This run uses the IHP SG13G2 PDK with a modified .lib file. The gates' delay, capacitance and power values were changed, so the results differ from those of the original IHP SG13G2. The other PDK files (.lef, .gds, wire RC) are unchanged.

`src/rtl/eth_stat_counter.sv`:
```
// Saturating statistics counter with synchronous clear that wins over increment.
// Single-cycle update, no flow control.
module eth_stat_counter #(
   parameter int CNT_WIDTH = 32
) (
   input  logic                 clk,
   input  logic                 resetN,
   input  logic                 inc,
   input  logic                 clr,
   output logic [CNT_WIDTH-1:0] cnt
);

   logic [CNT_WIDTH-1:0] cnt_q, cnt_d;

   always_comb begin
      cnt_d = cnt_q;
      if (clr)
         cnt_d = '0;
      else if (inc && (cnt_q != {CNT_WIDTH{1'b1}}))
         cnt_d = cnt_q + {{(CNT_WIDTH-1){1'b0}}, 1'b1};
   end

   always_ff @(posedge clk or negedge resetN) begin
      if (!resetN)
         cnt_q <= '0;
      else
         cnt_q <= cnt_d;
   end

   assign cnt = cnt_q;

endmodule

```
`config.mk`:
```
export PLATFORM = ihp-sg13g2
export DESIGN_NAME = eth_stat_counter
export DESIGN_NICKNAME = d
export VERILOG_FILES = /design/src/rtl/eth_stat_counter.sv
export SDC_FILE = /design/constraint.sdc
export NUM_CORES = 1
export LEC_CHECK = 0
export ABC_AREA = 1
export ABC_CLOCK_PERIOD_IN_PS = 2320
export BUFFER_PORTS_ARGS = -buffer_cell sg13g2_buf_4
export CAP_MARGIN = 20
export CELL_PAD_IN_SITES_DETAIL_PLACEMENT = 0
export CELL_PAD_IN_SITES_GLOBAL_PLACEMENT = 1
export CORE_UTILIZATION = 40
export DETAILED_ROUTE_END_ITERATION = 6
export LIB_FILES = /design/modified/sg13g2_stdcell_typ_1p20V_25C.lib
export PLACE_DENSITY_LB_ADDON = 0.1
export SYNTH_ARGS = -nofsm -noshare
export SYNTH_HDL_FRONTEND = slang
export SYNTH_SLANG_ARGS = --single-unit
```
`constraint.sdc`:
```
create_clock -name clk -period 2.32 [get_ports clk]
set_clock_uncertainty 0.05 [all_clocks]
set_input_delay 0.232 -clock clk [delete_from_list [all_inputs] [get_ports clk]]
set_output_delay 0.232 -clock clk [all_outputs]
set_load 0.1 [all_outputs]
```
`ihp-sg13g2_excerpts/config.mk`:
```
# Excerpt of ihp-sg13g2/config.mk
# The design's config.mk overrides what is set with ?=.
export DONT_USE_CELLS += \
sg13g2_lgcp_1 \
sg13g2_sighold \
sg13g2_slgcp_1 \
sg13g2_dfrbp_2
export MIN_ROUTING_LAYER    ?= Metal2
export MAX_ROUTING_LAYER    ?= Metal5
```
`ihp-sg13g2_excerpts/tech.lef`:
```
# Excerpt of ihp-sg13g2/lef/sg13g2_tech.lef
LAYER Metal2
  TYPE ROUTING ;
  DIRECTION VERTICAL ;
  PITCH 0.48 ;
  WIDTH 0.20 ;
END Metal2
LAYER Metal3
  TYPE ROUTING ;
  DIRECTION HORIZONTAL ;
  PITCH 0.42 ;
  WIDTH 0.20 ;
END Metal3
LAYER Metal4
  TYPE ROUTING ;
  DIRECTION VERTICAL ;
  PITCH 0.48 ;
  WIDTH 0.20 ;
END Metal4
LAYER Metal5
  TYPE ROUTING ;
  DIRECTION HORIZONTAL ;
  PITCH 0.42 ;
  WIDTH 0.20 ;
END Metal5
# Excerpt of ihp-sg13g2/lef/sg13g2_stdcell.lef
SITE CoreSite
  CLASS CORE ;
  SIZE 0.48 BY 3.78 ;
END CoreSite
```
`ihp-sg13g2_excerpts/setRC.tcl`:
```
# Excerpt of ihp-sg13g2/setRC.tcl
# Resistance in kohm and capacitance in pF, per um of wire. Final timing uses extracted values instead.
set_layer_rc -layer Metal2 -resistance 2.53519E-03 -capacitance 1.69121E-04
set_layer_rc -layer Metal3 -resistance 1.54329E-03 -capacitance 1.82832E-04
set_layer_rc -layer Metal4 -resistance 6.31424E-04 -capacitance 1.66454E-04
set_layer_rc -layer Metal5 -resistance 6.84051E-04 -capacitance 8.57431E-05
set_wire_rc -signal -resistance 2.07259E-03 -capacitance 1.73072E-04
set_wire_rc -clock -resistance 2.48603E-03 -capacitance 1.44812E-04
```
`ihp-sg13g2_excerpts/modified/cells.lib`:
```
/* modified .lib (not the original values) */
/* An excerpt, not the whole library; the values are the modified ones that the flow read. It holds,
   for a selection of cell families, the type with the most total area after synthesis of the first
   run. Some cells of the worst setup path after layout of the first run are included. Delay tables
   are given for some arcs of that path, cut to the rows and columns near its slews and loads.
   Further tables are examples, with their first few index points only. Other cells, attributes and
   tables are omitted. */
/* /design/modified/sg13g2_stdcell_typ_1p20V_25C.lib (modified) */
library (sg13g2_stdcell_typ_1p20V_25C) {
  delay_model : table_lookup;
  capacitive_load_unit (1,pf);
  leakage_power_unit : "1pW";
  time_unit : "1ns";
  voltage_unit : "1V";
  nom_voltage : 1.2;
  power_lut_template (POWER_7x7ds1) {
    variable_1 : input_transition_time;
    variable_2 : total_output_net_capacitance;
  }
  lu_table_template (TIMING_DELAY_7x7ds1) {
    variable_1 : input_net_transition;
    variable_2 : total_output_net_capacitance;
  }
  power_lut_template (passive_POWER_7x1ds1) {
    variable_1 : input_transition_time;
  }
  cell (sg13g2_a21oi_1) {
    area : 9.072;
    cell_leakage_power : 77.8444;
    pin (Y) {
      direction : "output";
      function : "!((A1*A2)+B1)";
      max_capacitance : 0.3;
      timing () {
        related_pin : "A1";
        timing_sense : negative_unate;
        timing_type : combinational;
        cell_rise (TIMING_DELAY_7x7ds1) {
          index_1 ("0.0186, 0.0966, 0.174");
          index_2 ("0.001, 0.0234, 0.039");
          values ( \
            "0.041281, 0.157259, 0.236488", \
            "0.0639301, 0.185823, 0.265425", \
            "0.0763282, 0.209838, 0.290453" \
          );
        }
      }
    }
    pin (A1) {
      direction : "input";
      capacitance : 0.00262211;
    }
    pin (A2) {
      direction : "input";
      capacitance : 0.00265306;
    }
    pin (B1) {
      direction : "input";
      capacitance : 0.00250411;
    }
  }
  cell (sg13g2_buf_1) {
    area : 7.2576;
    cell_leakage_power : 87.1504;
    pin (X) {
      direction : "output";
      function : "A";
      max_capacitance : 0.3;
    }
    pin (A) {
      direction : "input";
      capacitance : 0.00165227;
    }
  }
  cell (sg13g2_buf_2) {
    area : 9.072;
    pin (X) {
      direction : "output";
      function : "A";
      max_capacitance : 0.6;
      timing () {
        related_pin : "A";
        timing_sense : positive_unate;
        timing_type : combinational;
        cell_rise (TIMING_DELAY_7x7ds1) {
          index_1 ("0.0186, 0.0966");
          index_2 ("0.001, 0.0468, 0.078");
          values ( \
            "0.0487794, 0.109796, 0.147871", \
            "0.0813523, 0.143309, 0.181343" \
          );
        }
      }
    }
    pin (A) {
      direction : "input";
      capacitance : 0.00191206;
    }
  }
  cell (sg13g2_dfrbpq_1) {
    area : 48.9888;
    cell_leakage_power : 403.308;
    pin (Q) {
      direction : "output";
      function : "IQ";
      max_capacitance : 0.3;
      timing () {
        related_pin : "CLK";
        timing_sense : non_unate;
        timing_type : rising_edge;
        cell_rise (TIMING_DELAY_7x7ds1) {
          index_1 ("0.0186, 0.0966");
          index_2 ("0.001, 0.0234");
          values ( \
            "0.106292, 0.150658", \
            "0.13184, 0.176597" \
          );
        }
      }
    }
    pin (CLK) {
      direction : "input";
      capacitance : 0.00282507;
      internal_power () {
        rise_power (passive_POWER_7x1ds1) {
          index_1 ("0.0186, 0.0966");
          values ( \
            "0.00729089, 0.00703593" \
          );
        }
      }
    }
    pin (D) {
      direction : "input";
      capacitance : 0.00144801;
    }
    pin (RESET_B) {
      direction : "input";
      capacitance : 0.00518839;
    }
    ff (IQ,IQN) {
      clear : "RESET_B'";
      clocked_on : "CLK";
      next_state : "D";
    }
  }
  cell (sg13g2_inv_1) {
    area : 5.4432;
    cell_leakage_power : 45.9923;
    pin (Y) {
      direction : "output";
      function : "!(A)";
      max_capacitance : 0.3;
      timing () {
        related_pin : "A";
        timing_sense : negative_unate;
        timing_type : combinational;
        cell_rise (TIMING_DELAY_7x7ds1) {
          index_1 ("0.0186, 0.0966, 0.174");
          index_2 ("0.001, 0.0234, 0.039");
          values ( \
            "0.0217986, 0.0899907, 0.135825", \
            "0.0422234, 0.135022, 0.182683", \
            "0.0524269, 0.170692, 0.223911" \
          );
        }
      }
    }
    pin (A) {
      direction : "input";
      capacitance : 0.00220794;
    }
  }
  cell (sg13g2_nand2_1) {
    area : 7.2576;
    cell_leakage_power : 86.9328;
    pin (Y) {
      direction : "output";
      function : "!(A*B)";
      max_capacitance : 0.3;
      timing () {
        related_pin : "B";
        timing_sense : negative_unate;
        timing_type : combinational;
        cell_rise (TIMING_DELAY_7x7ds1) {
          index_1 ("0.0186, 0.0966, 0.174");
          index_2 ("0.001, 0.0234, 0.039");
          values ( \
            "0.0193297, 0.065873, 0.0974813", \
            "0.0381327, 0.0974353, 0.129949", \
            "0.0481347, 0.122713, 0.158741" \
          );
        }
      }
      internal_power () {
        related_pin : "B";
        rise_power (POWER_7x7ds1) {
          index_1 ("0.0186, 0.0966, 0.174");
          index_2 ("0.001, 0.0234, 0.039");
          values ( \
            "0.00224424, 0.00241398, 0.00238558", \
            "0.00206872, 0.00225736, 0.00226334", \
            "0.00220257, 0.00218641, 0.00222911" \
          );
        }
      }
    }
    pin (A) {
      direction : "input";
      capacitance : 0.00277049;
    }
    pin (B) {
      direction : "input";
      capacitance : 0.002859;
    }
  }
  cell (sg13g2_nand2_2) {
    area : 10.8864;
    pin (Y) {
      direction : "output";
      function : "!(A*B)";
      max_capacitance : 0.6;
      timing () {
        related_pin : "A";
        timing_sense : negative_unate;
        timing_type : combinational;
        cell_rise (TIMING_DELAY_7x7ds1) {
          index_1 ("0.0186, 0.0966, 0.174");
          index_2 ("0.001, 0.0468");
          values ( \
            "0.0149247, 0.063286", \
            "0.0284495, 0.094427", \
            "0.0349844, 0.118963" \
          );
        }
      }
    }
    pin (A) {
      direction : "input";
      capacitance : 0.00536796;
    }
    pin (B) {
      direction : "input";
      capacitance : 0.0054846;
    }
  }
  cell (sg13g2_nand3_1) {
    area : 9.072;
    pin (Y) {
      direction : "output";
      function : "!(A*B*C)";
      max_capacitance : 0.3;
      timing () {
        related_pin : "A";
        timing_sense : negative_unate;
        timing_type : combinational;
        cell_fall (TIMING_DELAY_7x7ds1) {
          index_1 ("0.0186, 0.0966");
          index_2 ("0.001, 0.0234");
          values ( \
            "0.0320686, 0.131577", \
            "0.050677, 0.158469" \
          );
        }
      }
    }
    pin (A) {
      direction : "input";
      capacitance : 0.00276458;
    }
    pin (B) {
      direction : "input";
      capacitance : 0.00288911;
    }
    pin (C) {
      direction : "input";
      capacitance : 0.00286;
    }
  }
  cell (sg13g2_nor3_1) {
    area : 9.072;
    cell_leakage_power : 76.0673;
    pin (Y) {
      direction : "output";
      function : "!(A+B+C)";
      max_capacitance : 0.3;
      internal_power () {
        related_pin : "C";
        rise_power (POWER_7x7ds1) {
          index_1 ("0.0186, 0.0966, 0.174");
          index_2 ("0.001, 0.0234, 0.039");
          values ( \
            "0.00213656, 0.00237158, 0.00236695", \
            "0.00203946, 0.00221727, 0.00222812", \
            "0.00212417, 0.00217716, 0.00218843" \
          );
        }
      }
    }
    pin (A) {
      direction : "input";
      capacitance : 0.00298087;
    }
    pin (B) {
      direction : "input";
      capacitance : 0.00299204;
    }
    pin (C) {
      direction : "input";
      capacitance : 0.00286977;
    }
  }
  cell (sg13g2_nor3_2) {
    area : 16.3296;
    pin (Y) {
      direction : "output";
      function : "!(A+B+C)";
      max_capacitance : 0.6;
      timing () {
        related_pin : "A";
        timing_sense : negative_unate;
        timing_type : combinational;
        cell_rise (TIMING_DELAY_7x7ds1) {
          index_1 ("0.0186, 0.0966, 0.174, 0.3294");
          index_2 ("0.001, 0.0468, 0.078");
          values ( \
            "0.0502707, 0.197649, 0.296517", \
            "0.0683211, 0.217347, 0.316572", \
            "0.079038, 0.232998, 0.332252", \
            "0.0925438, 0.261218, 0.362089" \
          );
        }
      }
      timing () {
        related_pin : "B";
        timing_sense : negative_unate;
        timing_type : combinational;
        cell_rise (TIMING_DELAY_7x7ds1) {
          index_1 ("0.0966, 0.174");
          index_2 ("0.001, 0.0468, 0.078");
          values ( \
            "0.0642554, 0.214911, 0.314122", \
            "0.0747396, 0.233766, 0.333166" \
          );
        }
      }
    }
    pin (A) {
      direction : "input";
      capacitance : 0.00570209;
    }
    pin (B) {
      direction : "input";
      capacitance : 0.00569428;
    }
    pin (C) {
      direction : "input";
      capacitance : 0.00551613;
    }
  }
  cell (sg13g2_o21ai_1) {
    area : 9.072;
    cell_leakage_power : 121.574;
    pin (Y) {
      direction : "output";
      function : "!((A1+A2)*B1)";
      max_capacitance : 0.3;
      timing () {
        related_pin : "A1";
        timing_sense : negative_unate;
        timing_type : combinational;
        cell_rise (TIMING_DELAY_7x7ds1) {
          index_1 ("0.0186, 0.0966, 0.174");
          index_2 ("0.001, 0.0234, 0.039");
          values ( \
            "0.05481, 0.183374, 0.271407", \
            "0.0781856, 0.209946, 0.298211", \
            "0.0933849, 0.232687, 0.321275" \
          );
        }
      }
    }
    pin (A1) {
      direction : "input";
      capacitance : 0.00279839;
    }
    pin (A2) {
      direction : "input";
      capacitance : 0.0027727;
    }
    pin (B1) {
      direction : "input";
      capacitance : 0.00266399;
    }
  }
  cell (sg13g2_xor2_1) {
    area : 14.5152;
    cell_leakage_power : 210.691;
    pin (X) {
      direction : "output";
      function : "(A^B)";
      max_capacitance : 0.3;
      timing () {
        related_pin : "A";
        timing_sense : non_unate;
        timing_type : combinational;
        cell_rise (TIMING_DELAY_7x7ds1) {
          index_1 ("0.0186, 0.0966, 0.174");
          index_2 ("0.001, 0.0234");
          values ( \
            "0.035823, 0.116307", \
            "0.0532772, 0.136498", \
            "0.0639585, 0.153494" \
          );
        }
      }
    }
    pin (A) {
      direction : "input";
      capacitance : 0.00448131;
    }
    pin (B) {
      direction : "input";
      capacitance : 0.00400578;
    }
  }
}
```
The following results are with the modified .lib, not the original.
Cells and area after synthesis of the first run, for the excerpt's cell types
{ "synth_cells_by_type": {"columns": ["lib_cell", "n", "area_um2"], "rows": [
  ["dfrbpq_1", 32, 1567.6],
  ["nand2_1", 69, 500.8],
  ["nand3_1", 31, 281.2],
  ["nor3_1", 27, 244.9],
  ["inv_1", 28, 152.4],
  ["nor3_2", 6, 98.0],
  ["buf_1", 6, 43.5],
  ["a21oi_1", 4, 36.3],
  ["nand2_2", 3, 32.7],
  ["xor2_1", 2, 29.0],
  ["buf_2", 3, 27.2],
  ["o21ai_1", 1, 9.1],
  ["other types (6)", 44, 370.1],
  ["total", 256, 3392.9]
]} }

Slew, load and delay along the final worst setup path of the first run
With extracted wires. A load is pins plus wire; the timer also models wire resistance, so a delay can differ from the table's value at that load.
{ "layout_launch": {"kind": "register to register", "launch_clock_arrival_ns": 0.1808} }
{ "layout_path_arcs": {"columns": ["lib_cell", "pins", "edges", "wire_delay_in_ns", "input_slew_ns", "load_pF", "arc_delay_ns", "t_out_ns"], "rows": [
  ["dfrbpq_1", "CLK to Q", "rise to rise", 0.0000, 0.0339, 0.0214, 0.1516, 0.3323],
  ["nand2_2", "A to Y", "rise to fall", 0.0002, 0.0638, 0.0159, 0.0557, 0.3882],
  ["nor3_2", "C to Y", "fall to rise", 0.0001, 0.0464, 0.0154, 0.0866, 0.4750],
  ["nand4_1", "A to Y", "rise to fall", 0.0002, 0.0932, 0.0138, 0.1375, 0.6127],
  ["nor3_2", "B to Y", "fall to rise", 0.0002, 0.1347, 0.0098, 0.0990, 0.7119],
  ["nand4_1", "B to Y", "rise to fall", 0.0001, 0.0752, 0.0122, 0.1325, 0.8445],
  ["nor3_2", "B to Y", "fall to rise", 0.0001, 0.1214, 0.0126, 0.1065, 0.9511],
  ["nand4_1", "B to Y", "rise to fall", 0.0002, 0.0854, 0.0098, 0.1208, 1.0721],
  ["nor3_2", "A to Y", "fall to rise", 0.0001, 0.1042, 0.0127, 0.1075, 1.1797],
  ["nand4_1", "B to Y", "rise to fall", 0.0002, 0.0822, 0.0144, 0.1469, 1.3268],
  ["nor3_2", "B to Y", "fall to rise", 0.0002, 0.1371, 0.0094, 0.0983, 1.4252],
  ["nand4_1", "B to Y", "rise to fall", 0.0001, 0.0742, 0.0148, 0.1477, 1.5731],
  ["nor3_2", "C to Y", "fall to rise", 0.0002, 0.1409, 0.0132, 0.0985, 1.6717],
  ["nand3_1", "C to Y", "rise to fall", 0.0002, 0.0925, 0.0081, 0.0922, 1.7641],
  ["nand2_2", "A to Y", "fall to rise", 0.0001, 0.0664, 0.0316, 0.0625, 1.8266],
  ["buf_2", "A to X", "rise to rise", 0.0001, 0.0584, 0.0177, 0.0878, 1.9145],
  ["buf_1", "A to X", "rise to rise", 0.0002, 0.0411, 0.0245, 0.1112, 2.0260],
  ["nand3_1", "A to Y", "rise to fall", 0.0005, 0.0922, 0.0035, 0.0615, 2.0879],
  ["nand2_1", "B to Y", "fall to rise", 0.0000, 0.0471, 0.0033, 0.0314, 2.1193]
]} }
{ "layout_capture": {"arrival_time_ns": 2.1194, "t_required_ns": 2.3718, "slack_ns": 0.2525} }

The following results are with the modified .lib, not the original.
==> results of run 1 <==
-- final timing paths --
kind / slack [ns] / startpoint / to
setup / recovery: 0.25 / cnt[0] / cnt[24]
hold / removal: 0.14 / resetN / cnt[18]
setup reg to reg: 0.25 / cnt[0] / cnt[24]
hold reg to reg: 0.16 / cnt[3] / cnt[3]
max in group asynchronous: 1.68 / resetN / cnt[10]
min in group clk: 0.15 / inc / cnt[14]
-- stage by stage --
step / cell area [um^2] / utilization, % / cells / setup slack, ns
2_1_floorplan: 3393 / - / 256 / 0.2717
3_3_place_gp: 3977 / 49.90 / 304 / 0.2912
3_5_place_dp: 3977 / 49.90 / 304 / 0.1921
4_1_cts: 4108 / 51.54 / 313 / 0.1865
5_1_grt: 4202 / 52.72 / 326 / 0.007299
6_report: 4202 / 52.72 / 326 / 0.2525
-- cell families after synthesis --
logic type	Yosys count	synth area share (%)
XOR/XNOR	3	1.283
AND/OR/NAND/NOR	176	43.53
AO/OA/AOI/OAI	5	1.337
buffers and inverters	40	7.647
flip-flops	32	46.20
-- layer usage --
metal	routed length, um	GRT usage (%)	vias up
Metal3	3097	10.62	12
Metal1	-	-	994
Metal4	73	0	0
Metal5	0	0	-
Metal2	3310	13.99	772
-- final cells by class --
class	instances	area [um^2]	share of cell area (%)
sequential	32	1568	37.31
multi-input combinational	184	1566	37.26
timing repair buffer	72	778.4	18.52
clock buffer	9	130.6	3.109
inverter	29	159.7	3.800
-- synthesized netlist by cell type (all sizes together) --
master	n
a21oi	4
buf	11
dfrbpq	32
inv	29
nand2	72
nand3	31
nand4	7
nor2	32
nor3	33
nor4	1
o21ai	1
xnor2	1
xor2	2
-- power by group --
part / switching (mW) / internal, mW
Clock: 0.125 / 0.165
Sequential: 0.00332 / 0.496
Combinational: 0.0491 / 0.0190
==> results.txt, run 1 <==
clock latency on the worst-skew pair: 0.18 ns
RSZ-0062 raised after global routing: no
clock sinks: 32
GRT overflow: 0
slowest stage delay, CP: 0.15 ns
clock-pin slew on the worst setup and hold paths: 0.03 ns
io pins: 36
CP required: 2.37 ns
ranking of synthesized cells by area: dfrbpq_1 46%, nand2_1 15%, nand3_1 8.3%
Fill cells: 486
vias per inst: 5.454
Leak: 240.9 nW
Pwr Total: 857.9 uW
Hold Vio Cnt, Final: 0
Setup TNS: 0 ns
Iteration-0 DRC Markers: 58
worst reg-to-reg path cell count: 18
max reg flops: 32
Max stage delay cell, worst path: dfrbpq_1
drt first pass iters: 4
root buf cell: buf_4
most frequent cells in the layout: 69 x nand2_1, 44 x buf_4, 36 x buf_1
CP Depth: 18
Slew Viols, Final: 0
largest area contributor in the netlist: dfrbpq_1
HP Class: in -> async
DRT Wirelength: 6481 um
first-pass GRT wire length: 10,860 um
slew margin rel.: 92.91%
share of layout cells above drive strength 1: 16.87%
# Post-CTS Setup Buffers: 0
post-synthesis sequential area ratio: 46.20%
mapped cell area: 0.003393 mm^2
WHS: 0.1444 ns
Ant. Diodes: 0
initial antenna violation count: 0
H-tree depth: 3
post-DR wirelength/cell: 19.88 um
Worst-Margin Slew: 0.1778 ns
cell chain of the critical path: nand2_2, nor3_2, nand4_1, nor3_2, nand4_1, nor3_2, nand4_1, nor3_2, nand4_1, nor3_2, nand4_1, nor3_2, nand3_1, nand2_2, buf_2, buf_1, nand3_1, nand2_1
min cycle time layout: 2.068 ns
core area: 0.007971 mm^2
post-CTS sizing: 0
Fmax: 0.4837 GHz
Syn Nets: 260
Worst setup EP type: flip-flop
die width: 127.1 um
Worst Setup Path Type: reg -> reg
Top cell by count, worst path: nor3_2
Antenna Violating Nets Remaining: 0
Yosys top cell area share: 46.20%
row count: 23
Buf/Inv on CP: 2
status: finished, final reports clean
most common cell after layout, fill and taps aside: nand2_1
Mapped Cells: 256
Layout area overhead: 23.85%
VDD IR max: 1828 uV
Final Cycle Share: 89.12%
flops & latches, synth: 32
Crit path max-delay family: simple AND/OR/NAND/NOR gates
gpl congestion: 0.4837
CP Max Fanout: 8
HPWL after DPL: 4969 um
Yosys warnings: 1
vias in the first global route: 1,885
DR DRC count: 0
initial core utilization: 42.57%
post-synthesis area per instance: 13.25 um^2
via count: 1,778
Max clock buf depth: 2
PwrDens: 204.1 mW/mm^2
Distinct cells, synth: 18
NumNets Final: 332
setup violators final: 0
# Max-Cap Violations: 0
IO buf count: 35
largest net degree at the start of global routing: 9
Critical Path Start Type: flip-flop
CP Data Arrival Time: 2.12 ns
chip height: 127.1 um
Well-Tap Cells: 0
max-fanout violation count: 0
Die Area: 0.01615 mm^2
GR Util All Layers: 6.066%
CTS tree: done
cts bufs inserted: 9
Post-CTS Hold Buffers: 0
Power figures use the tool's default switching activity.
==> inputs of run 2 (changes only) <==
--- a/config.mk
+++ b/config.mk
@@ -6,15 +6,16 @@
 export NUM_CORES = 1
 export LEC_CHECK = 0
 export ABC_AREA = 1
-export ABC_CLOCK_PERIOD_IN_PS = 2320
+export ABC_CLOCK_PERIOD_IN_PS = 1900
 export BUFFER_PORTS_ARGS = -buffer_cell sg13g2_buf_4
 export CAP_MARGIN = 20
 export CELL_PAD_IN_SITES_DETAIL_PLACEMENT = 0
 export CELL_PAD_IN_SITES_GLOBAL_PLACEMENT = 1
-export CORE_UTILIZATION = 40
+export CORE_UTILIZATION = 39
 export DETAILED_ROUTE_END_ITERATION = 6
 export LIB_FILES = /design/modified/sg13g2_stdcell_typ_1p20V_25C.lib
-export PLACE_DENSITY_LB_ADDON = 0.1
+export PLACE_DENSITY = 0.88
+export SLEW_MARGIN = 25
 export SYNTH_ARGS = -nofsm -noshare
 export SYNTH_HDL_FRONTEND = slang
 export SYNTH_SLANG_ARGS = --single-unit
==> constraint.sdc (replaced) <==
create_clock -name clk -period 1.9 [get_ports clk]
set_clock_uncertainty 0.05 [all_clocks]
set_input_delay 0.19 -clock clk [delete_from_list [all_inputs] [get_ports clk]]
set_output_delay 0.19 -clock clk [all_outputs]
set_load 0.1 [all_outputs]
The following results are with the modified .lib, not the original.
==> results.txt, run 2 (synthesis results as in run 1) <==
vias per inst: 5.333 (was 5.454)
cts bufs inserted: 9 (unchanged)
die width: 128.3 um (was 127.1 um)
chip height: 128.3 um (was 127.1 um)
Worst-Margin Slew: 0.1711 ns (was 0.1778 ns)
first-pass GRT wire length: 10,300 um (was 10,860 um)
GR Util Metal3: 9.699% (was 10.62%)
HPWL after DPL: 4966 um (was 4969 um)
GR Util All Layers: 5.697% (was 6.066%)
max reg flops: 32 (unchanged)
share of layout cells above drive strength 1: 20.06% (was 16.87%)
Metal4 Routed Length: 99 um (was 73 um)
Worst Setup Path Type: reg -> reg (unchanged)
Hold Vio Cnt, Final: 0 (unchanged)
Layout area overhead: 28.61% (was 23.85%)
via count: 1,808 (was 1,778)
Metal2 usage: 13.49% (was 13.99%)
Leak: 254.4 nW (was 240.9 nW)
PwrDens: 254.5 mW/mm^2 (was 204.1 mW/mm^2)
WHS: 0.1088 ns (was 0.1444 ns)
Slew Viols, Final: 0 (unchanged)
min cycle time layout: 1.707 ns (was 2.068 ns)
NumNets Final: 338 (was 332)
CTS tree: done (unchanged)
initial core utilization: 40.37% (was 42.57%)
CP required: 1.95 ns (was 2.37 ns)
GRT overflow: 0 (unchanged)
DRT Wirelength: 6565 um (was 6481 um)
CP Data Arrival Time: 1.76 ns (was 2.12 ns)
H-tree depth: 3 (unchanged)
Worst R2R Setup Slack: 0.19 ns (was 0.25 ns)
slew margin rel.: 93.17% (was 92.91%)
max-fanout violation count: 0 (unchanged)
status: finished, final reports clean (unchanged)
global routing's busiest layer: Metal2 (unchanged)
VDD IR max: 2501 uV (was 1828 uV)
drt first pass iters: 4 (unchanged)
Ant. Diodes: 0 (unchanged)
Well-Tap Cells: 0 (unchanged)
vias in the first global route: 1,800 (was 1,885)
Worst setup EP type: flip-flop (unchanged)
Final Cycle Share: 89.82% (was 89.12%)
Iteration-0 DRC Markers: 85 (was 58)
io pins: 36 (unchanged)
setup violators final: 0 (unchanged)
DR DRC count: 0 (unchanged)
IO buf count: 35 (unchanged)
Setup WS post-layout: 0.1934 ns (was 0.2525 ns)
root buf cell: buf_4 (unchanged)
clock-pin slew on the worst setup and hold paths: 0.03 ns (about the same)
most frequent cells in the layout: 69 x nand2_1, 46 x buf_4, 43 x buf_1 (was 69 x nand2_1, 44 x buf_4, 36 x buf_1)
HP Class: in -> async (unchanged)
Pwr Total: 1.110 mW (was 857.9 uW)
Post-CTS Hold Buffers: 0 (unchanged)
# Max-Cap Violations: 0 (unchanged)
row count: 24 (was 23)
wire length on Metal2: 3568 um (was 3310 um)
post-placement setup slack: 0.05379 ns (was 0.1921 ns)
most common cell after layout, fill and taps aside: nand2_1 (unchanged)
RSZ-0062 raised after global routing: no (unchanged)
Global Route Metal4 Usage: 0% (unchanged)
core area: 0.008404 mm^2 (was 0.007971 mm^2)
Setup TNS: 0 ns (unchanged)
Antenna Violating Nets Remaining: 0 (unchanged)
CP Max Fanout: 7 (was 8)
Die Area: 0.01645 mm^2 (was 0.01615 mm^2)
Fmax: 0.5860 GHz (was 0.4837 GHz)
initial antenna violation count: 0 (unchanged)
clock latency on the worst-skew pair: 0.18 ns (about the same)
Max clock buf depth: 2 (unchanged)
gpl congestion: 0.4739 (was 0.4837)
Critical Path Start Type: flip-flop (unchanged)
post-DR wirelength/cell: 19.37 um (was 19.88 um)
largest net degree at the start of global routing: 9 (unchanged)
WL Metal3: 2897 um (was 3097 um)
clock sinks: 32 (unchanged)
[run 2: what timing repair did]
action,in CTS,in global routing
endpoints found under the setup margin,0,32
gates resized for setup,0,13
setup buffers,0,16
[run 2: per-stage QoR]
step / utilization, % / cells / instance area [um^2]
after floorplan: - / 256 / 3409
after global placement: 47.84 / 308 / 4021
after detailed placement: 47.84 / 308 / 4021
after CTS: 50.00 / 324 / 4202
after global routing: 51.92 / 339 / 4364
final: 51.92 / 339 / 4364
[run 2: worst max-delay path, cell delays in order, from the launching register on]
cell,delay (ns)
dfrbpq_2,0.14
nand2_2,0.04
nor3_2,0.09
nand4_1,0.14
nor3_2,0.10
nand4_1,0.13
nor3_2,0.07
nand4_1,0.10
nor3_2,0.07
nand4_1,0.10
nor3_2,0.07
nand4_1,0.10
nor3_2,0.09
nand3_1,0.07
nand2_2,0.05
nand2_2,0.05
buf_2,0.10
nand2_1,0.03
nand2_1,0.03
[run 2: per-layer routing]
metal | vias to the layer above | share of wire, %
Metal1 | 1012 | -
Metal2 | 781 | 54
Metal3 | 15 | 44
Metal4 | 0 | 1.5
Metal5 | - | 0
[run 2: final timing paths]
| kind | from | endpoint | cells past startpoint |
|---|---|---|---|
| worst max-delay path | cnt[0] | cnt[10] | 18 |
| worst min-delay path | resetN | cnt[12] | 1 |
| min in group clk | inc | cnt[17] | 3 |
| max in group asynchronous | resetN | cnt[3] | 4 |
| worst min register to register | cnt[3] | cnt[3] | 2 |
| worst max register to register | cnt[0] | cnt[10] | 18 |
[run 2: area by class of cell]
type                            instances  area (um^2)
Clock buffer                           16        181.4
Fill cell                             529         4041
Inverter                               29        165.1
Multi-Input combinational cell        184         1566
Sequential cell                        32         1579
Timing Repair Buffer                   78        872.7
[run 2: where the power goes]
part / switching (mW) / total (mW) / internal (mW)
sequential: 0.00369 / 0.611 / 0.607
clock: 0.158 / 0.407 / 0.249
combinational: 0.0618 / 0.0924 / 0.0307
==> inputs of run 3 (changes only) <==
--- a/config.mk
+++ b/config.mk
@@ -14,7 +14,7 @@
 export CORE_UTILIZATION = 39
 export DETAILED_ROUTE_END_ITERATION = 6
 export LIB_FILES = /design/modified/sg13g2_stdcell_typ_1p20V_25C.lib
-export PLACE_DENSITY = 0.88
+export PLACE_DENSITY_LB_ADDON = 0.1
 export SLEW_MARGIN = 25
 export SYNTH_ARGS = -nofsm -noshare
 export SYNTH_HDL_FRONTEND = slang
The following results are with the modified .lib, not the original.
==> results.txt, run 3 (synthesis results as in run 1) <==
worst reg-to-reg path cell count: 18 (unchanged)
min cycle time layout: 1.702 ns (was 1.707 ns)
Max stage delay cell, worst path: dfrbpq_2 (unchanged)
setup violators final: 0 (unchanged)
HPWL after DPL: 5116 um (was 4966 um)
Critical Path Start Type: flip-flop (unchanged)
status: finished, final reports clean (unchanged)
Worst-Margin Slew: 0.1859 ns (was 0.1711 ns)
max reg flops: 32 (unchanged)
GR Util All Layers: 5.975% (was 5.697%)
DRT Wirelength: 6608 um (was 6565 um)
cts bufs inserted: 9 (unchanged)
Critical path origin: cnt[1] (was cnt[0])
io pins: 36 (unchanged)
post-DR wirelength/cell: 19.55 um (was 19.37 um)
VDD IR max: 2977 uV (was 2501 uV)
Placed Cells: 310 (was 308)
H-tree depth: 3 (unchanged)
HP Class: in -> async (unchanged)
Pwr Total: 1.121 mW (was 1.110 mW)
initial antenna violation count: 0 (unchanged)
DR DRC count: 0 (unchanged)
slowest stage delay, CP: 0.14 ns (about the same)
NumNets Final: 337 (was 338)
Iteration-0 DRC Markers: 118 (was 85)
share of layout cells above drive strength 1: 20.12% (was 20.06%)
CP required: 1.95 ns (about the same)
Die Area: 0.01645 mm^2 (unchanged)
# Max-Cap Violations: 0 (unchanged)
CTS tree: done (unchanged)
core area: 0.008404 mm^2 (unchanged)
Max clock buf depth: 2 (unchanged)
cell chain of the critical path: nand2_2, nor3_2, nand4_1, nor3_2, nand4_1, nor3_2, nand4_1, nor3_2, nand4_1, nor3_2, nand4_1, nor3_2, nand3_1, nand2_2, buf_4, buf_4, xor2_1, nor2_1 (was nand2_2, nor3_2, nand4_1, nor3_2, nand4_1, nor3_2, nand4_1, nor3_2, nand4_1, nor3_2, nand4_1, nor3_2, nand3_1, nand2_2, nand2_2, buf_2, nand2_1, nand2_1)
max-fanout violation count: 0 (unchanged)
most frequent cells in the layout: 69 x nand2_1, 46 x buf_4, 42 x buf_1 (was 69 x nand2_1, 46 x buf_4, 43 x buf_1)
Layout area overhead: 27.54% (was 28.61%)
die width: 128.3 um (unchanged)
Fill cells: 526 (was 529)
clock sinks: 32 (unchanged)
most common cell after layout, fill and taps aside: nand2_1 (unchanged)
RR Endpoint: cnt[0] (was cnt[10])
Fmax: 0.5875 GHz (was 0.5860 GHz)
vias per inst: 5.364 (was 5.333)
drt first pass iters: 4 (unchanged)
Worst setup EP type: flip-flop (unchanged)
Leak: 259.4 nW (was 254.4 nW)
Top cell by count, worst path: nor3_2 (unchanged)
gpl congestion: 0.4754 (was 0.4739)
slew margin rel.: 92.58% (was 93.17%)
Setup TNS: 0 ns (unchanged)
Worst R2R Setup Slack: 0.20 ns (was 0.19 ns)
Worst Setup Path Type: reg -> reg (unchanged)
Slew Viols, Final: 0 (unchanged)
GRT overflow: 0 (unchanged)
vias in the first global route: 1,793 (was 1,800)
IO buf count: 35 (unchanged)
Critical Path End: cnt[0] (was cnt[10])
PwrDens: 258.9 mW/mm^2 (was 254.5 mW/mm^2)
worst reg2reg startpoint: cnt[1] (was cnt[0])
chip height: 128.3 um (unchanged)
Finished Layout Cells: 338 (was 339)
Hold Vio Cnt, Final: 0 (unchanged)
largest net degree at the start of global routing: 9 (unchanged)
Final Cycle Share: 89.59% (was 89.82%)
clock-pin slew on the worst setup and hold paths: 0.04 ns (was 0.03 ns)
Antenna Violating Nets Remaining: 0 (unchanged)
via count: 1,813 (was 1,808)
CP Data Arrival Time: 1.76 ns (about the same)
Well-Tap Cells: 0 (unchanged)
initial core utilization: 40.37% (unchanged)
RSZ-0062 raised after global routing: yes (was no)
root buf cell: buf_4 (unchanged)
clock latency on the worst-skew pair: 0.19 ns (was 0.18 ns)
Ant. Diodes: 0 (unchanged)
row count: 24 (unchanged)
CP Max Fanout: 6 (was 7)
first-pass GRT wire length: 10,660 um (was 10,300 um)
run 3: cell types whose count changed in the layout (fill, tap and decap cells not counted), sizes merged:
cell,delta
buf,-1
run 3: worst min-delay path by stage:
stage | cells after the start | slack (ns) | start | to
2_1_floorplan | 0 | 0.21 | resetN | cnt[10]
3_3_place_gp | 2 | 0.16 | cnt[31] | cnt[31]
3_5_place_dp | 2 | 0.15 | cnt[31] | cnt[31]
4_1_cts | 3 | 0.09 | inc | cnt[14]
5_1_grt | 3 | 0.08 | inc | cnt[14]
6_report | 1 | 0.1 | resetN | cnt[4]
run 3: power breakdown:
part	internal [mW]	switching, mW
combinational	0.0272	0.0607
sequential	0.607	0.00426
clock	0.249	0.172
total	0.883	0.237
run 3: layout make-up:
| class | instances | area, um^2 | share of cell area (%) |
|---|---|---|---|
| flip-flops and latches | 32 | 1579 | 36.48 |
| inverters | 29 | 165.1 | 3.816 |
| multi-input cells | 184 | 1566 | 36.18 |
| clock buffers | 16 | 181.4 | 4.193 |
| repair buffers | 77 | 836.4 | 19.33 |
run 3: metrics by stage:
stage / setup WS [ns] / utilization (%) / cell area, um^2 / hold WS, ns
2_1_floorplan: -0.01937 / - / 3409 / 0.2060
3_3_place_gp: 0.1386 / 48.04 / 4037 / 0.1558
6_report: 0.1979 / 51.49 / 4327 / 0.09606
5_1_grt: -0.01469 / 51.49 / 4327 / 0.08136
4_1_cts: 0.07264 / 50.19 / 4218 / 0.08651
3_5_place_dp: 0.08976 / 48.04 / 4037 / 0.1496
run 3: metal layers:
| metal | global-route usage [%] | up-vias | wire length, um |
|---|---|---|---|
| Metal1 | - | 1010 | - |
| Metal2 | 15.44 | 787 | 3685 |
| Metal3 | 9.190 | 16 | 2867 |
| Metal4 | 0 | 0 | 54 |
| Metal5 | 0 | - | 0 |
run 3: worst max-delay path: cells and delay by family (launching register included):
family	cells	cell delay [ns]
DFF	1	0.14
and+or+nand+nor	15	1.20
xor gates and xnor gates	1	0.06
buffers and inverters	2	0.17
run 3: what timing repair did:
item / 4_1_cts / 5_1_grt
hold buffers: 0 / 0
gates resized for setup: 0 / 8
endpoints found under the setup margin: 0 / 31
setup buffers: 0 / 12
